===== src/rtl/alu_mul_sequencer_if.sv =====
// Command and shared-ALU signals of the multiply sequencer.
// The master modport is the sequencer's view; slave is the environment (requester, arbiter, ALU).
interface alu_mul_sequencer_if;
    logic       start;
    logic [7:0] a;
    logic [7:0] b;
    logic       busy;
    logic       done;
    logic [7:0] product;
    logic       alu_req;
    logic       alu_gnt;
    logic [2:0] alu_op;
    logic [7:0] alu_reg;
    logic [7:0] alu_acc;
    logic [7:0] alu_rslt;

    modport master (
        input  start, a, b, alu_gnt, alu_rslt,
        output busy, done, product, alu_req, alu_op, alu_reg, alu_acc
    );

    modport slave (
        output start, a, b, alu_gnt, alu_rslt,
        input  busy, done, product, alu_req, alu_op, alu_reg, alu_acc
    );
endinterface


===== src/rtl/alu_mul_sequencer.sv =====
// 8x8 (mod 256) shift-add multiplier that runs its steps through the shared accumulator ALU.
// Define MUL_EARLY_EXIT_EN to stop as soon as the remaining multiplier bits are zero.
module alu_mul_sequencer (
    input  logic                 clk,
    input  logic                 reset,
    alu_mul_sequencer_if.master  bus
);

    typedef enum logic [2:0] {
        S_IDLE, S_REQ, S_ADD, S_SHL, S_SHR, S_DONE
    } state_e;

    localparam logic [2:0] OP_ADD = 3'd0;
    localparam logic [2:0] OP_SLL = 3'd2;
    localparam logic [2:0] OP_SRL = 3'd3;

    state_e     state_q, state_d;
    logic [7:0] p_q, p_d;
    logic [7:0] m_q, m_d;
    logic [7:0] q_q, q_d;
    logic [2:0] cnt_q, cnt_d;
    logic [7:0] product_q, product_d;

    logic       alu_req;
    logic [2:0] alu_op;
    logic [7:0] alu_reg;
    logic [7:0] alu_acc;

    // NOTE: state registers use non-blocking assignments so every flop samples pre-edge values.
    always_ff @(posedge clk or posedge reset) begin
        if (reset) begin
            state_q   <= S_IDLE;
            p_q       <= '0;
            m_q       <= '0;
            q_q       <= '0;
            cnt_q     <= '0;
            product_q <= '0;
        end else begin
            state_q   <= state_d;
            p_q       <= p_d;
            m_q       <= m_d;
            q_q       <= q_d;
            cnt_q     <= cnt_d;
            product_q <= product_d;
        end
    end

    // NOTE: every output of this block gets a default first, so no path can infer a latch.
    always_comb begin
        state_d   = state_q;
        p_d       = p_q;
        m_d       = m_q;
        q_d       = q_q;
        cnt_d     = cnt_q;
        product_d = product_q;
        alu_req   = 1'b0;
        alu_op    = OP_ADD;
        alu_reg   = '0;
        alu_acc   = '0;

        unique case (state_q)
            S_IDLE: begin
                if (bus.start) begin
                    m_d     = bus.a;
                    q_d     = bus.b;
                    p_d     = '0;
                    cnt_d   = '0;
                    state_d = S_REQ;
                end
            end
            S_REQ: begin
                alu_req = 1'b1;
`ifdef MUL_EARLY_EXIT_EN
                if (q_q == 8'd0) begin
                    product_d = '0;
                    state_d   = S_DONE;
                end else if (bus.alu_gnt) begin
                    state_d = S_ADD;
                end
`else
                if (bus.alu_gnt) state_d = S_ADD;
`endif
            end
            // ALU steps keep their operands on the bus while the grant is away and simply retry.
            S_ADD: begin
                alu_req = 1'b1;
                alu_op  = OP_ADD;
                alu_reg = p_q;
                alu_acc = m_q;
                if (bus.alu_gnt) begin
                    if (q_q[0]) p_d = bus.alu_rslt;
                    state_d = S_SHL;
                end
            end
            S_SHL: begin
                alu_req = 1'b1;
                alu_op  = OP_SLL;
                alu_reg = 8'd1;
                alu_acc = m_q;
                if (bus.alu_gnt) begin
                    m_d     = bus.alu_rslt;
                    state_d = S_SHR;
                end
            end
            S_SHR: begin
                alu_req = 1'b1;
                alu_op  = OP_SRL;
                alu_reg = 8'd1;
                alu_acc = q_q;
                if (bus.alu_gnt) begin
                    q_d   = bus.alu_rslt;
                    cnt_d = cnt_q + 3'd1;
`ifdef MUL_EARLY_EXIT_EN
                    if (cnt_q == 3'd7 || bus.alu_rslt == 8'd0) begin
`else
                    if (cnt_q == 3'd7) begin
`endif
                        product_d = p_q;
                        state_d   = S_DONE;
                    end else begin
                        state_d = S_ADD;
                    end
                end
            end
            S_DONE: begin
                state_d = S_IDLE;
            end
            default: begin
                state_d = S_IDLE;
            end
        endcase
    end

    assign bus.alu_req = alu_req;
    assign bus.alu_op  = alu_op;
    assign bus.alu_reg = alu_reg;
    assign bus.alu_acc = alu_acc;
    assign bus.busy    = (state_q == S_REQ) || (state_q == S_ADD) ||
                         (state_q == S_SHL) || (state_q == S_SHR);
    assign bus.done    = (state_q == S_DONE);
    assign bus.product = product_q;

endmodule

===== src/flat_wrapper.sv =====
// flat-port wrapper written by rule: the top's interface ports become plain ports
module alu_mul_sequencer_flat 
  (clk, reset, bus_start, bus_a, bus_b, bus_alu_gnt, bus_alu_rslt, bus_busy, bus_done, bus_product, bus_alu_req, bus_alu_op, bus_alu_reg, bus_alu_acc);
  alu_mul_sequencer_if bus_i ();
  input  logic clk;
  input  logic reset;
  input wire logic [$bits(bus_i.start)-1:0] bus_start;
  input wire logic [$bits(bus_i.a)-1:0] bus_a;
  input wire logic [$bits(bus_i.b)-1:0] bus_b;
  input wire logic [$bits(bus_i.alu_gnt)-1:0] bus_alu_gnt;
  input wire logic [$bits(bus_i.alu_rslt)-1:0] bus_alu_rslt;
  output wire logic [$bits(bus_i.busy)-1:0] bus_busy;
  output wire logic [$bits(bus_i.done)-1:0] bus_done;
  output wire logic [$bits(bus_i.product)-1:0] bus_product;
  output wire logic [$bits(bus_i.alu_req)-1:0] bus_alu_req;
  output wire logic [$bits(bus_i.alu_op)-1:0] bus_alu_op;
  output wire logic [$bits(bus_i.alu_reg)-1:0] bus_alu_reg;
  output wire logic [$bits(bus_i.alu_acc)-1:0] bus_alu_acc;
  assign bus_i.start = bus_start;
  assign bus_i.a = bus_a;
  assign bus_i.b = bus_b;
  assign bus_i.alu_gnt = bus_alu_gnt;
  assign bus_i.alu_rslt = bus_alu_rslt;
  assign bus_busy = bus_i.busy;
  assign bus_done = bus_i.done;
  assign bus_product = bus_i.product;
  assign bus_alu_req = bus_i.alu_req;
  assign bus_alu_op = bus_i.alu_op;
  assign bus_alu_reg = bus_i.alu_reg;
  assign bus_alu_acc = bus_i.alu_acc;
  alu_mul_sequencer u_core (.clk(clk), .reset(reset), .bus(bus_i));
endmodule

===== config.mk =====
export PLATFORM = ihp-sg13g2
export DESIGN_NAME = alu_mul_sequencer_flat
export DESIGN_NICKNAME = d
export VERILOG_FILES = /design/src/rtl/alu_mul_sequencer_if.sv /design/src/rtl/alu_mul_sequencer.sv /design/src/flat_wrapper.sv
export SDC_FILE = /design/constraint.sdc
export NUM_CORES = 1
export LEC_CHECK = 0
export ABC_AREA = 1
export ABC_CLOCK_PERIOD_IN_PS = 2500
export BUFFER_PORTS_ARGS = -buffer_cell sg13g2_buf_1
export CAP_MARGIN = 25
export CORE_UTILIZATION = 58
export DETAILED_ROUTE_END_ITERATION = 10
export PLACE_DENSITY = 0.95
export SYNTH_ARGS = -nofsm -noshare
export SYNTH_HDL_FRONTEND = slang
export SYNTH_SLANG_ARGS = --single-unit

===== constraint.sdc =====
create_clock -name clk -period 2.5 [get_ports clk]
set_clock_uncertainty 0.15 [all_clocks]
set_input_delay 0.375 -clock clk [delete_from_list [all_inputs] [get_ports clk]]
set_output_delay 0.375 -clock clk [all_outputs]
set_load 0.02 [all_outputs]

# ---- Word level (Yosys, flattened, before mapping)
# Index checks and enable logic that the tools add are counted.
dict set report op_classes {
  n_eq_ne 12
  mux 23
  n_reduce_logical 15
  addsub 1
}
# operator count
set ops {}
lappend ops {{$pmux 8 s2} 5}
lappend ops {{$mux 8} 6}
lappend ops {{$mux 3} 8}
lappend ops {{$pmux 3 s5} 1}
lappend ops {{$ne 2x2->1 const B} 5}
lappend ops {{$eq 3x3->1 const B} 3}
lappend ops {{$reduce_and 3->1} 3}
lappend ops {{$eq 3x2->1 const B} 2}
lappend ops {{$pmux 3 s2} 1}
lappend ops {{$reduce_bool 2->1} 3}
lappend ops {{$reduce_and 5->1} 1}
lappend ops {{$pmux 2 s2} 1}
lappend ops {{$reduce_and 4->1} 1}
lappend ops {{$reduce_or 2->1} 2}
lappend ops {{$reduce_or 4->1} 1}
lappend ops {{$add 3x1->3 const B} 1}
lappend ops {{$eq 3x1->1 const B} 1}
lappend ops {{$logic_not 3->1} 1}
lappend ops {{$logic_or 1x1->1} 3}
lappend ops {{$ne 2x1->1 const B} 1}
lappend ops {{$mux 1} 1}
dict set report totals {
  regBits 38
  in_bits 28
  output_inout_bits 30
  wordCells 57
}

# ---- Longest topological paths before layout
# Gate-level depths: netlist of the first run.
dict set report depth {
  depth_word 4
  depth_mapped 8
  mapped_depth_nobuf 8
}

# ---- Worst setup path after synthesis of the first run
# OpenSTA, ideal clock, no wires.
dict set report synth_timing {
  kind {register to output}
  startpoint {register u_core.state_q[2]}
  endpoint {output port bus_busy}
  arrival_ns 1.069
  t_required_ns 1.975
  n_path_buf 3
  path_stages_with_launch 9
  setup_slack_ns 0.906
  cell_sequence {dfrbpq_1 > inv_1 > nand3_1 > buf_2 > buf_1 > inv_1 > nor2_1 > nand2_1 > buf_1}
}
dict set report synth_between {
  elab_chain_len 4
  word_cells_on_any_way 7
  classes_between {eq/ne (4); reduce/logical (3)}
}
# element line
set synth_lines {}
lappend synth_lines {{start, declared} alu_mul_sequencer.sv:17} ;# state_e state_q, state_d;
lappend synth_lines {{start signal, assigned} alu_mul_sequencer.sv:39} ;# state_q <= state_d;
lappend synth_lines {{$eq 3x1->1 or $eq 3x2->1 (tied branches)} alu_mul_sequencer.sv:138} ;# assign bus.busy = (state_q == S_REQ) || (state_q == S_ADD) ||
lappend synth_lines {{$logic_or 1x1->1 (2 in a row)} alu_mul_sequencer.sv:138}
lappend synth_lines {{$logic_or 1x1->1 *} alu_mul_sequencer.sv:139} ;# (state_q == S_SHL) || (state_q == S_SHR);
lappend synth_lines {{end, declared} flat_wrapper.sv:12} ;# output wire logic [$bits(bus_i.busy)-1:0] bus_busy;
# Mark *: on every way between the ends. The rest lies on a longest branch, timed or not.

# ---- Worst setup path after layout of the first run
dict set report layout_timing {
  startpoint {register u_core.state_q[0]}
  endpoint {output port bus_alu_acc[5]}
}
dict set report layout_between {
  elab_chain_len 3
  word_cells_on_any_way 5
  classes_between {eq/ne (3); mux (1); reduce/logical (1)}
}
# element line
set layout_lines {}
lappend layout_lines {{$eq 3x2->1} alu_mul_sequencer.sv:61} ;# unique case (state_q)
lappend layout_lines {{$reduce_or 2->1 (no source line)} -}
lappend layout_lines {{$pmux 8 s2 *} alu_mul_sequencer.sv:61}
lappend layout_lines {{end, declared} flat_wrapper.sv:18} ;# output wire logic [$bits(bus_i.alu_acc)-1:0] bus_alu_acc;
# Marked as above.

==> flow_summary.ini, run 1 <==
[run_status]
outcome = completed

[synth]
syn_avg_cell_area_um2 = 13.9
syn_area_mm2 = 0.00373
yosysUniqueCellTypes = 21
synth_warnings = 1
synth-seq-area-share_pct = 49.9
syn_nets = 297
syn_inst = 269
synth-seq-cells = 38

[sta]
drv_fanout = 0
period_share_pct = 76.1
rsz0062_at_grt = no
finalSetupViolCount = 0
fmax_mhz = 526
setup_tns_ps = 0
timing_hold_violations_final = 0
worst_pin_slew_ps = 222
slew_headroom_pct = 91.2
fin_crit_ps = 1900
slew_violations = 0

[cts]
ctsResizeCount = 0
cts_tree = built
cts-root-buf = buf_4
numCtsBuffers = 9
clk_pin_slew_worst_paths_ps = 40
cts_buffer_depth = 2
cts_hold_buffers = 0
cts_sinks = 38
post-cts-setup-buffers = 0
cts_max_level = 3
clk_latency_ps = 220

[power_and_ir_drop]
net-switching-power_mw = 0.773
combPwrFrac_pct = 35.6
cellPowerDensity_mw_per_mm2 = 530
p_clk_share_pct = 11.7
max-vdd-ir-drop_uv = 9120
intPower_mw = 1.52
p_leak_nw = 122
pwr-share-seq_pct = 52.6
switching_share_pct = 33.8

[finish]
antenna_cells = 0
drive_above_1_share_pct = 8.36
fin_cells = 347
fin_area_mm2 = 0.00432
nets = 375
syn_to_final_growth_pct = 15.6
n_fill_cell = 312

[worst_setup_path]
end_kind = output pin
worstPathMaxFanout = 8
cp_num_buf_inv = 4
cp_top_family = buffers and inverters
critPathArrivalTime_ps = 1380
path_cells = nor2_2 > nand2_2 > buf_1 > buf_1 > buf_1 > o21ai_1 > buf_1
r2r_setup_slack_ps = 850
start_kind = flip-flop
slowest_delay_ps = 240
critPathSlowestCell = dfrbpq_1
cp_common_cell = buf_1
critPathKind = flip-flop to output pin
cp.required_ps = 1980

[placement]
dpl.hpwl_mm = 5.97
portBuffers = 56
placed_area_mm2 = 0.00418
place.gp.congestion = 0.525
dp.cells = 336

[route]
drtIter0Drc = 61
drc = 0
drt-total-wl_mm = 7.17
drtAntennaViolNets = 0
routedWlPerCell_um = 20.7
vias = 1919
drt-pass1-iter-count = 4
via_per_inst = 5.53

[global_route]
grtUsageTotal_pct = 7.82
grt_first_pass_wirelength_mm = 11.9
grt_pass1_vias = 1914
antenna_found_initial = 0
grt-ovfl-total = 0
grt_max_degree = 9

[floorplanning]
num_io_pins = 58
die_w_um = 115
dieArea_mm2 = 0.0133
die_h_um = 115
initial_core_util_pct = 62.0
coreArea_mm2 = 0.00602
rows = 20
nWellTaps = 0

[run]
max-cap-violations = 0

[worst_hold_path]
hold_class = flip-flop to flip-flop
[state kept, by name, indices dropped and copies added, names as in the netlist]
signal              flops
u_core.state_q          3
u_core.cnt_q            3
u_core.m_q              8
u_core.p_q              8
u_core.q_q              8
u_core.bus.product      8
[tightest hold or removal path, stage by stage, from the launching register on]
cell      delay [ps]
dfrbpq_1         180
nand2_1           40
o21ai_1           40
[cell families (layout without fill, tap and decap cells)]
family / after synthesis / after routing / synth area share [%]
flip-flops: 38 / 38 / 49.9
XOR/XNOR: 1 / 1 / 0.389
other: 1 / 1 / 0.194
buffers and inverters: 52 / 130 / 9.57
AND/OR/NAND/NOR: 119 / 119 / 25.8
AO/OA/AOI/OAI: 58 / 58 / 14.2
[cell usage in the layout (no fill, tap or decap)]
cell	instances
nand2b_1	1
o21ai_1	45
nand3_1	17
buf_2	1
a21oi_2	1
and3_1	1
dfrbpq_1	38
nor2_1	20
a21oi_1	12
inv_1	40
buf_4	9
nand2_1	63
nor2_2	3
and2_1	1
xor2_1	1
buf_1	78
tielo	1
inv_2	1
inv_4	1
nand2_2	13
[power by group through the flow]
stage | Clock [mW] | Sequential (mW) | Combinational, mW
global route | 0.299 | 1.22 | 0.930
finish | 0.269 | 1.21 | 0.816
detailed placement | 0 | 1.21 | 0.815
floorplan | 0 | 1.19 | 0.637
global placement | 0 | 1.21 | 0.785
CTS | 0.274 | 1.20 | 0.819
[worst paths after layout]
path                                                    from                           endpoint  depth (start not counted)
setup / recovery               u_core.state_q[0]$_DFFE_PP0P_                     bus_alu_acc[5]                          7
hold / removal             u_core.bus.product[3]$_DFFE_PP0P_  u_core.bus.product[3]$_DFFE_PP0P_                          2
setup reg to reg               u_core.state_q[0]$_DFFE_PP0P_          u_core.q_q[5]$_DFFE_PP0P_                         10
hold reg to reg            u_core.bus.product[3]$_DFFE_PP0P_  u_core.bus.product[3]$_DFFE_PP0P_                          2
max in group asynchronous                              reset          u_core.q_q[6]$_DFFE_PP0P_                          4
min in group asynchronous                              reset          u_core.m_q[7]$_DFFE_PP0P_                          2
[Yosys cell counts (all sizes together)]
| cell | count | area, um^2 |
|---|---|---|
| dfrbpq | 38 | 1860 |
| and3 | 1 | 12.7 |
| nand3 | 17 | 154 |
| and2 | 1 | 9.07 |
| o21ai | 45 | 408 |
| inv | 40 | 225 |
| nand2 | 76 | 599 |
| a21oi | 13 | 123 |
| tielo | 1 | 7.26 |
| nand2b | 1 | 9.07 |
| buf | 12 | 132 |
| xor2 | 1 | 14.5 |
| nor2 | 23 | 178 |
[metrics by stage]
stage	hold slack, ps	util (%)	power [mW]	setup WS [ps]
2_1_floorplan	116	-	1.83	906
5_1_grt	150	71.7	2.45	483
4_1_cts	143	71.7	2.30	607
3_3_place_gp	126	69.3	1.99	897
3_5_place_dp	131	69.3	2.03	836
6_report	139	71.7	2.29	597
[routing by layer]
metal | wire, um | GRT usage, % | vias up
Metal1 | - | - | 1032
Metal2 | 3980 | 20.7 | 850
Metal3 | 3030 | 11.7 | 37
Metal4 | 159 | 0 | 0
Metal5 | 0 | 0 | -
[cell type report]
type / count / area [um^2] / area share, %
Multi-Input combinational cell: 178 / 1510 / 34.9
Clock buffer: 9 / 131 / 3.03
Inverter: 40 / 225 / 5.21
Timing Repair Buffer: 79 / 575 / 13.3
Tie cell: 1 / 7.26 / 0.168
Sequential cell: 38 / 1860 / 43.1
Clock inverter: 2 / 10.9 / 0.252
No activity file was read; power rests on OpenSTA's default activity.
==> inputs of run 2 (changes only) <==
ABC_AREA = 0   (was 1)
ABC_CLOCK_PERIOD_IN_PS = 1600   (was 2500)
CORE_UTILIZATION = 48   (was 58)
PLACE_DENSITY = 0.85   (was 0.95)
clock period = 1.6 ns   (was 2.5 ns; I/O delays follow)
==> run 2 against run 1 <==
  * Flip-flop and latch count stayed put
  * Clock power rose by 58%
  * Via count is 24% lower
  * Largest cell class unchanged
  * Final area fell by 1.6%
  * Synthesized area down 3.3%
  * Utilization shrank 13 points
  * Critical endpoint is now bus_alu_acc[0]
==> flow_summary.ini, run 2 <==
[worst_hold_path]
min_from = bus_start
hold_class = primary input to flip-flop
hold_depth = 3
whs_endpoint = u_core.state_q[0]$_DFFE_PP0P_

[global_route]
grt_first_pass_wirelength_mm = 10.7
grtUsageTotal_pct = 6.78
grt-ovfl-total = 0
antenna_found_initial = 0
grt_max_degree = 9
grt_pass1_vias = 1543

[synth]
synth_common_cells = 52 x mux2_1, 38 x dfrbpq_1, 19 x and2_1
synth_top_area_share_pct = 51.5
syn_avg_cell_area_um2 = 20.0
synth-seq-cells = 38
yosys.area.top_type = dfrbpq_1
synth_top_flop_cell = dfrbpq_1
yosysUniqueCellTypes = 24
yosysMostFrequentCell = mux2_1
syn_inst = 181
synth_warnings = 1
syn_area_mm2 = 0.00361
synth_area_leaders = dfrbpq_1 52%, mux2_1 26%, and2_1 4.8%, a22oi_1 3.3%, inv_1 1.7%
syn_nets = 209
synth-seq-area-share_pct = 51.5

[sta]
setup_tns_ps = 0
slew_violations = 0
fmax_mhz = 670
slew_headroom_pct = 90.6
drv_fanout = 0
timing_hold_violations_final = 0
worst_pin_slew_ps = 236
finalSetupViolCount = 0
fin_crit_ps = 1490
rsz0062_at_grt = no
period_share_pct = 93.3
layout_setup_ws_ps = 107

[cts]
numCtsBuffers = 9
clk_pin_slew_worst_paths_ps = 40
cts_tree = built
cts-root-buf = buf_4
cts_max_level = 3
clk_latency_ps = 220
cts_buffer_depth = 2
cts_hold_buffers = 0
cts_sinks = 38

[power_and_ir_drop]
net-switching-power_mw = 0.971
cellPowerDensity_mw_per_mm2 = 835
combPwrFrac_pct = 34.7
switching_share_pct = 27.4
total_power_mw = 3.54
max-vdd-ir-drop_uv = 6530
p_leak_nw = 204
p_clk_share_pct = 12.0
intPower_mw = 2.57
pwr-share-seq_pct = 53.3

[worst_setup_path]
worstPathMaxFanout = 7
r2r_end = u_core.m_q[5]$_DFFE_PP0P_
r2r_setup_slack_ps = 160
start_kind = flip-flop
critPathKind = flip-flop to output pin
rr_startpoint = u_core.state_q[1]$_DFFE_PP0P_
critPathArrivalTime_ps = 1100
cp.required_ps = 1210
end_kind = output pin
reg2reg_depth = 6

[finish]
drive_above_1_share_pct = 6.90
antenna_cells = 0
syn_to_final_growth_pct = 17.6
mostFrequentLayoutCells = 78 x buf_1, 52 x mux2_1, 38 x dfrbpq_1
layout_commonest_cell = buf_1
fin_area_mm2 = 0.00425
nets = 289
n_fill_cell = 388

[floorplanning]
coreArea_mm2 = 0.00719
initial_core_util_pct = 50.3
rows = 22
nWellTaps = 0
num_io_pins = 58
dieArea_mm2 = 0.0148
die_h_um = 122
die_w_um = 122

[run]
max-cap-violations = 0

[route]
via_per_inst = 5.59
drt-total-wl_mm = 7.10
drc = 0
drt-pass1-iter-count = 4
vias = 1458
drtAntennaViolNets = 0
routedWlPerCell_um = 27.2
drtIter0Drc = 129

[run_status]
outcome = completed

[placement]
dpl.hpwl_mm = 5.65
portBuffers = 56
place.gp.congestion = 0.516
placed_area_mm2 = 0.00408
pre_cts_slack_ps = 175
run 2: cell count changes in the layout (fill, tap and decap cells not counted), sizes merged, moves of 6 or more:
cell,change
nand2,-69
a21oi,-10
o21ai,-41
a22oi,+11
inv,-28
nor2b,+6
nor2,-20
nand3,-13
and2,+18
mux2,+52
run 2: layer usage:
metal | vias up | global-route usage (%) | routed length (um)
Metal2 | 627 | 17.6 | 3720
Metal1 | 807 | - | -
Metal5 | - | 0 | 0
Metal4 | 0 | 0 | 199
Metal3 | 24 | 10.4 | 3180
run 2: repair_timing:
action,CTS,global route
setup buffers,0,3
pin swaps,0,1
cloned,0,0
gates resized for setup,2,2
endpoints found under the setup margin,6,15
run 2: final cells by class:
type                       count  area, um^2  area share (%)
clock inverter                 2        10.9           0.256
tie                            1        7.26           0.171
inverter                      12        70.8            1.67
multi-input combinational    117        1560            36.8
timing repair buffer          82         602            14.2
clock buffer                   9         131            3.08
sequential                    38        1860            43.8
run 2: worst max-delay path: stages (launching register included):
cell	delay (ps)
dfrbpq_1	270
nand2_2	130
inv_4	80
buf_2	130
a22oi_1	90
inv_1	50
buf_1	120
run 2: kinds of logic after synthesis:
family | synth area share (%)
AOI/OAI and AO/OA | 5.06
xor gates and xnor gates | 0.402
muxes | 26.1
buffers and inverters | 5.07
DFF | 51.5
and+or+nand+nor | 11.6
other | 0.201
run 2: through the flow:
| step | std cells | utilization (%) | hold WS (ps) |
|---|---|---|---|
| after global placement | 247 | 56.7 | 157 |
| after floorplan | 181 | - | 142 |
| after global routing | 261 | 59.1 | 96.6 |
| final | 261 | 59.1 | 107 |
| after CTS | 258 | 58.7 | 97.0 |
| after detailed placement | 247 | 56.7 | 161 |
run 2: worst max-delay path by stage:
stage | startpoint | to | cells past startpoint
5_1_grt | u_core.state_q[2]$_DFFE_PP0P_ | bus_alu_acc[3] | 6
3_5_place_dp | bus_alu_gnt | u_core.m_q[6]$_DFFE_PP0P_ | 6
2_1_floorplan | reset | u_core.bus.product[0]$_DFFE_PP0P_ | 1
3_3_place_gp | bus_start | u_core.m_q[2]$_DFFE_PP0P_ | 6
6_report | u_core.state_q[2]$_DFFE_PP0P_ | bus_alu_acc[0] | 6
4_1_cts | u_core.state_q[1]$_DFFE_PP0P_ | bus_alu_reg[5] | 5
run 2: power by group through the flow:
stage,Sequential [mW],Clock (mW),Combinational (mW)
after floorplan,1.86,0,0.926
after global placement,1.90,0,1.19
after detailed placement,1.91,0,1.22
after CTS,1.89,0.435,1.22
after global routing,1.92,0.471,1.35
final,1.89,0.424,1.23
==> inputs of run 3 (changes only) <==
ABC_CLOCK_PERIOD_IN_PS = 1380   (was 1600)
CORE_UTILIZATION = 53   (was 48)
PLACE_DENSITY = 0.89   (was 0.85)
clock period = 1.38 ns   (was 1.6 ns; I/O delays follow)
==> run 3 against run 2 <==
  * Critical path type unchanged
  * First-iteration DRC count decreased by 40%
  * Power up 20%
  * Die area down 6.8%
  * Largest power group unchanged
  * Largest cell class unchanged
  * Worst hold slack got worse by 25 ps
  * The flow now finishes with violations (negative setup slack)
  * Final cell count increased by 3.8%
  * Combinational power up 27%
  * Register-to-register slack got worse by 130 ps
==> flow_summary.ini, run 3 (synthesized netlist as in run 2, its figures left out) <==
[worst_setup_path]
worstPathMaxFanout = 4
cp.required_ps = 1020
critPathArrivalTime_ps = 1040
end_kind = output pin
setup.worst_path.start = u_core.state_q[1]$_DFFE_PP0P_
critPathKind = flip-flop to output pin
rr_startpoint = u_core.state_q[1]$_DFFE_PP0P_
start_kind = flip-flop

[cts]
cts-root-buf = buf_4
clk_latency_ps = 220
cts_max_level = 3
cts_tree = built
cts_buffer_depth = 2
numCtsBuffers = 9
cts_sinks = 38
clk_pin_slew_worst_paths_ps = 40
cts_hold_buffers = 0

[finish]
mostFrequentLayoutCells = 69 x buf_1, 52 x mux2_1, 35 x dfrbpq_1
nets = 299
regArea_mm2 = 0.00187
antenna_cells = 0
layout_commonest_cell = buf_1
drive_above_1_share_pct = 14.8
fin_area_mm2 = 0.00444
multi_input_area_mm2 = 0.00156
n_fill_cell = 284
syn_to_final_growth_pct = 22.9

[placement]
place.gp.congestion = 0.513
portBuffers = 56
pre_cts_slack_ps = 79.4
dpl.hpwl_mm = 5.43
placed_area_mm2 = 0.00416

[sta]
slew_headroom_pct = 92.3
layout_setup_ws_ps = -14.1
period_share_pct = 101
fin_hold_ws_ps = 81.6
worst_pin_slew_ps = 193
drv_fanout = 0
finalSetupViolCount = 1
timing_hold_violations_final = 0
slew_violations = 0
fmax_mhz = 717
rsz0062_at_grt = yes
fin_crit_ps = 1390

[power_and_ir_drop]
p_leak_nw = 163
max-vdd-ir-drop_uv = 8130
cellPowerDensity_mw_per_mm2 = 955
total_power_mw = 4.24

[global_route]
grt_busiest_layer = Metal2
antenna_found_initial = 0
grtUsageTotal_pct = 7.25
use_metal4_pct = 0
grt_max_degree = 9
grt_pass1_vias = 1651
grt_first_pass_wirelength_mm = 10.8
grt_use_metal2_pct = 18.8
grt-ovfl-total = 0
grtUsagemetal3_pct = 11.2

[run_status]
outcome = finished with violations
violations = negative setup slack

[route]
drc = 0
via_per_inst = 5.69
drtAntennaViolNets = 0
vias = 1541
drtIter0Drc = 77
routedWlPerCell_um = 24.7
drt-total-wl_mm = 6.68
drt-pass1-iter-count = 4

[floorplanning]
nWellTaps = 0
initial_core_util_pct = 55.4
num_io_pins = 58
rows = 21
dieArea_mm2 = 0.0138
die_w_um = 118
die_h_um = 118
coreArea_mm2 = 0.00652

[worst_hold_path]
min_from = bus_start
hold_class = primary input to flip-flop

[run]
max-cap-violations = 0
==> run 3: power breakdown <==
part	internal [mW]	switching, mW	total [mW]
logic	0.834	0.728	1.56
clock network	0.243	0.235	0.477
registers	2.03	0.164	2.20
==> run 3: repair_timing <==
action                     CTS  global route
setup endpoints to repair   17            27
pin swaps                    1             2
gates resized for setup     14            10
setup buffers                6             0
==> run 3: path summary, 6_finish.rpt <==
check / to / slack [ps] / depth (start not counted)
max: bus_alu_op[1] / -10 / 7
min: u_core.state_q[0]$_DFFE_PP0P_ / 80 / 3
max reg2reg: u_core.m_q[7]$_DFFE_PP0P_ / 30 / 8
min reg2reg: u_core.bus.product[0]$_DFFE_PP0P_ / 170 / 1
max in group asynchronous: u_core.cnt_q[2]$_DFFE_PP0P_ / 580 / 4
min in group asynchronous: u_core.bus.product[0]$_DFFE_PP0P_ / 160 / 2
==> run 3: metrics by stage <==
step / util (%) / std cells / setup TNS (ps)
after floorplan: - / 181 / 0
after global placement: 63.9 / 254 / 0
after detailed placement: 63.9 / 254 / 0
after CTS: 67.4 / 271 / 0
after global routing: 68.1 / 271 / -770
final: 68.1 / 271 / -14.1
==> run 3: final cells by class <==
class,count,share of cell area [%]
timing repair buffer,92,17.7
multi-input combinational,117,35.2
inverter,12,1.59
clock buffer,9,2.94
tie,1,0.164
sequential,38,42.1
clock inverter,2,0.245
==> run 3: worst max-delay path, cell delays in order, from the launching register on <==
cell      delay [ps]
dfrbpq_2         200
nor2b_2          140
buf_1             90
buf_1             70
buf_1             70
nand2_1           80
nand2_1           70
buf_2            100
==> run 3: layer usage <==
metal / routed length, um / up-vias
Metal4: 186 / 0
Metal1: - / 833
Metal5: 0 / -
Metal2: 3460 / 677
Metal3: 3040 / 31
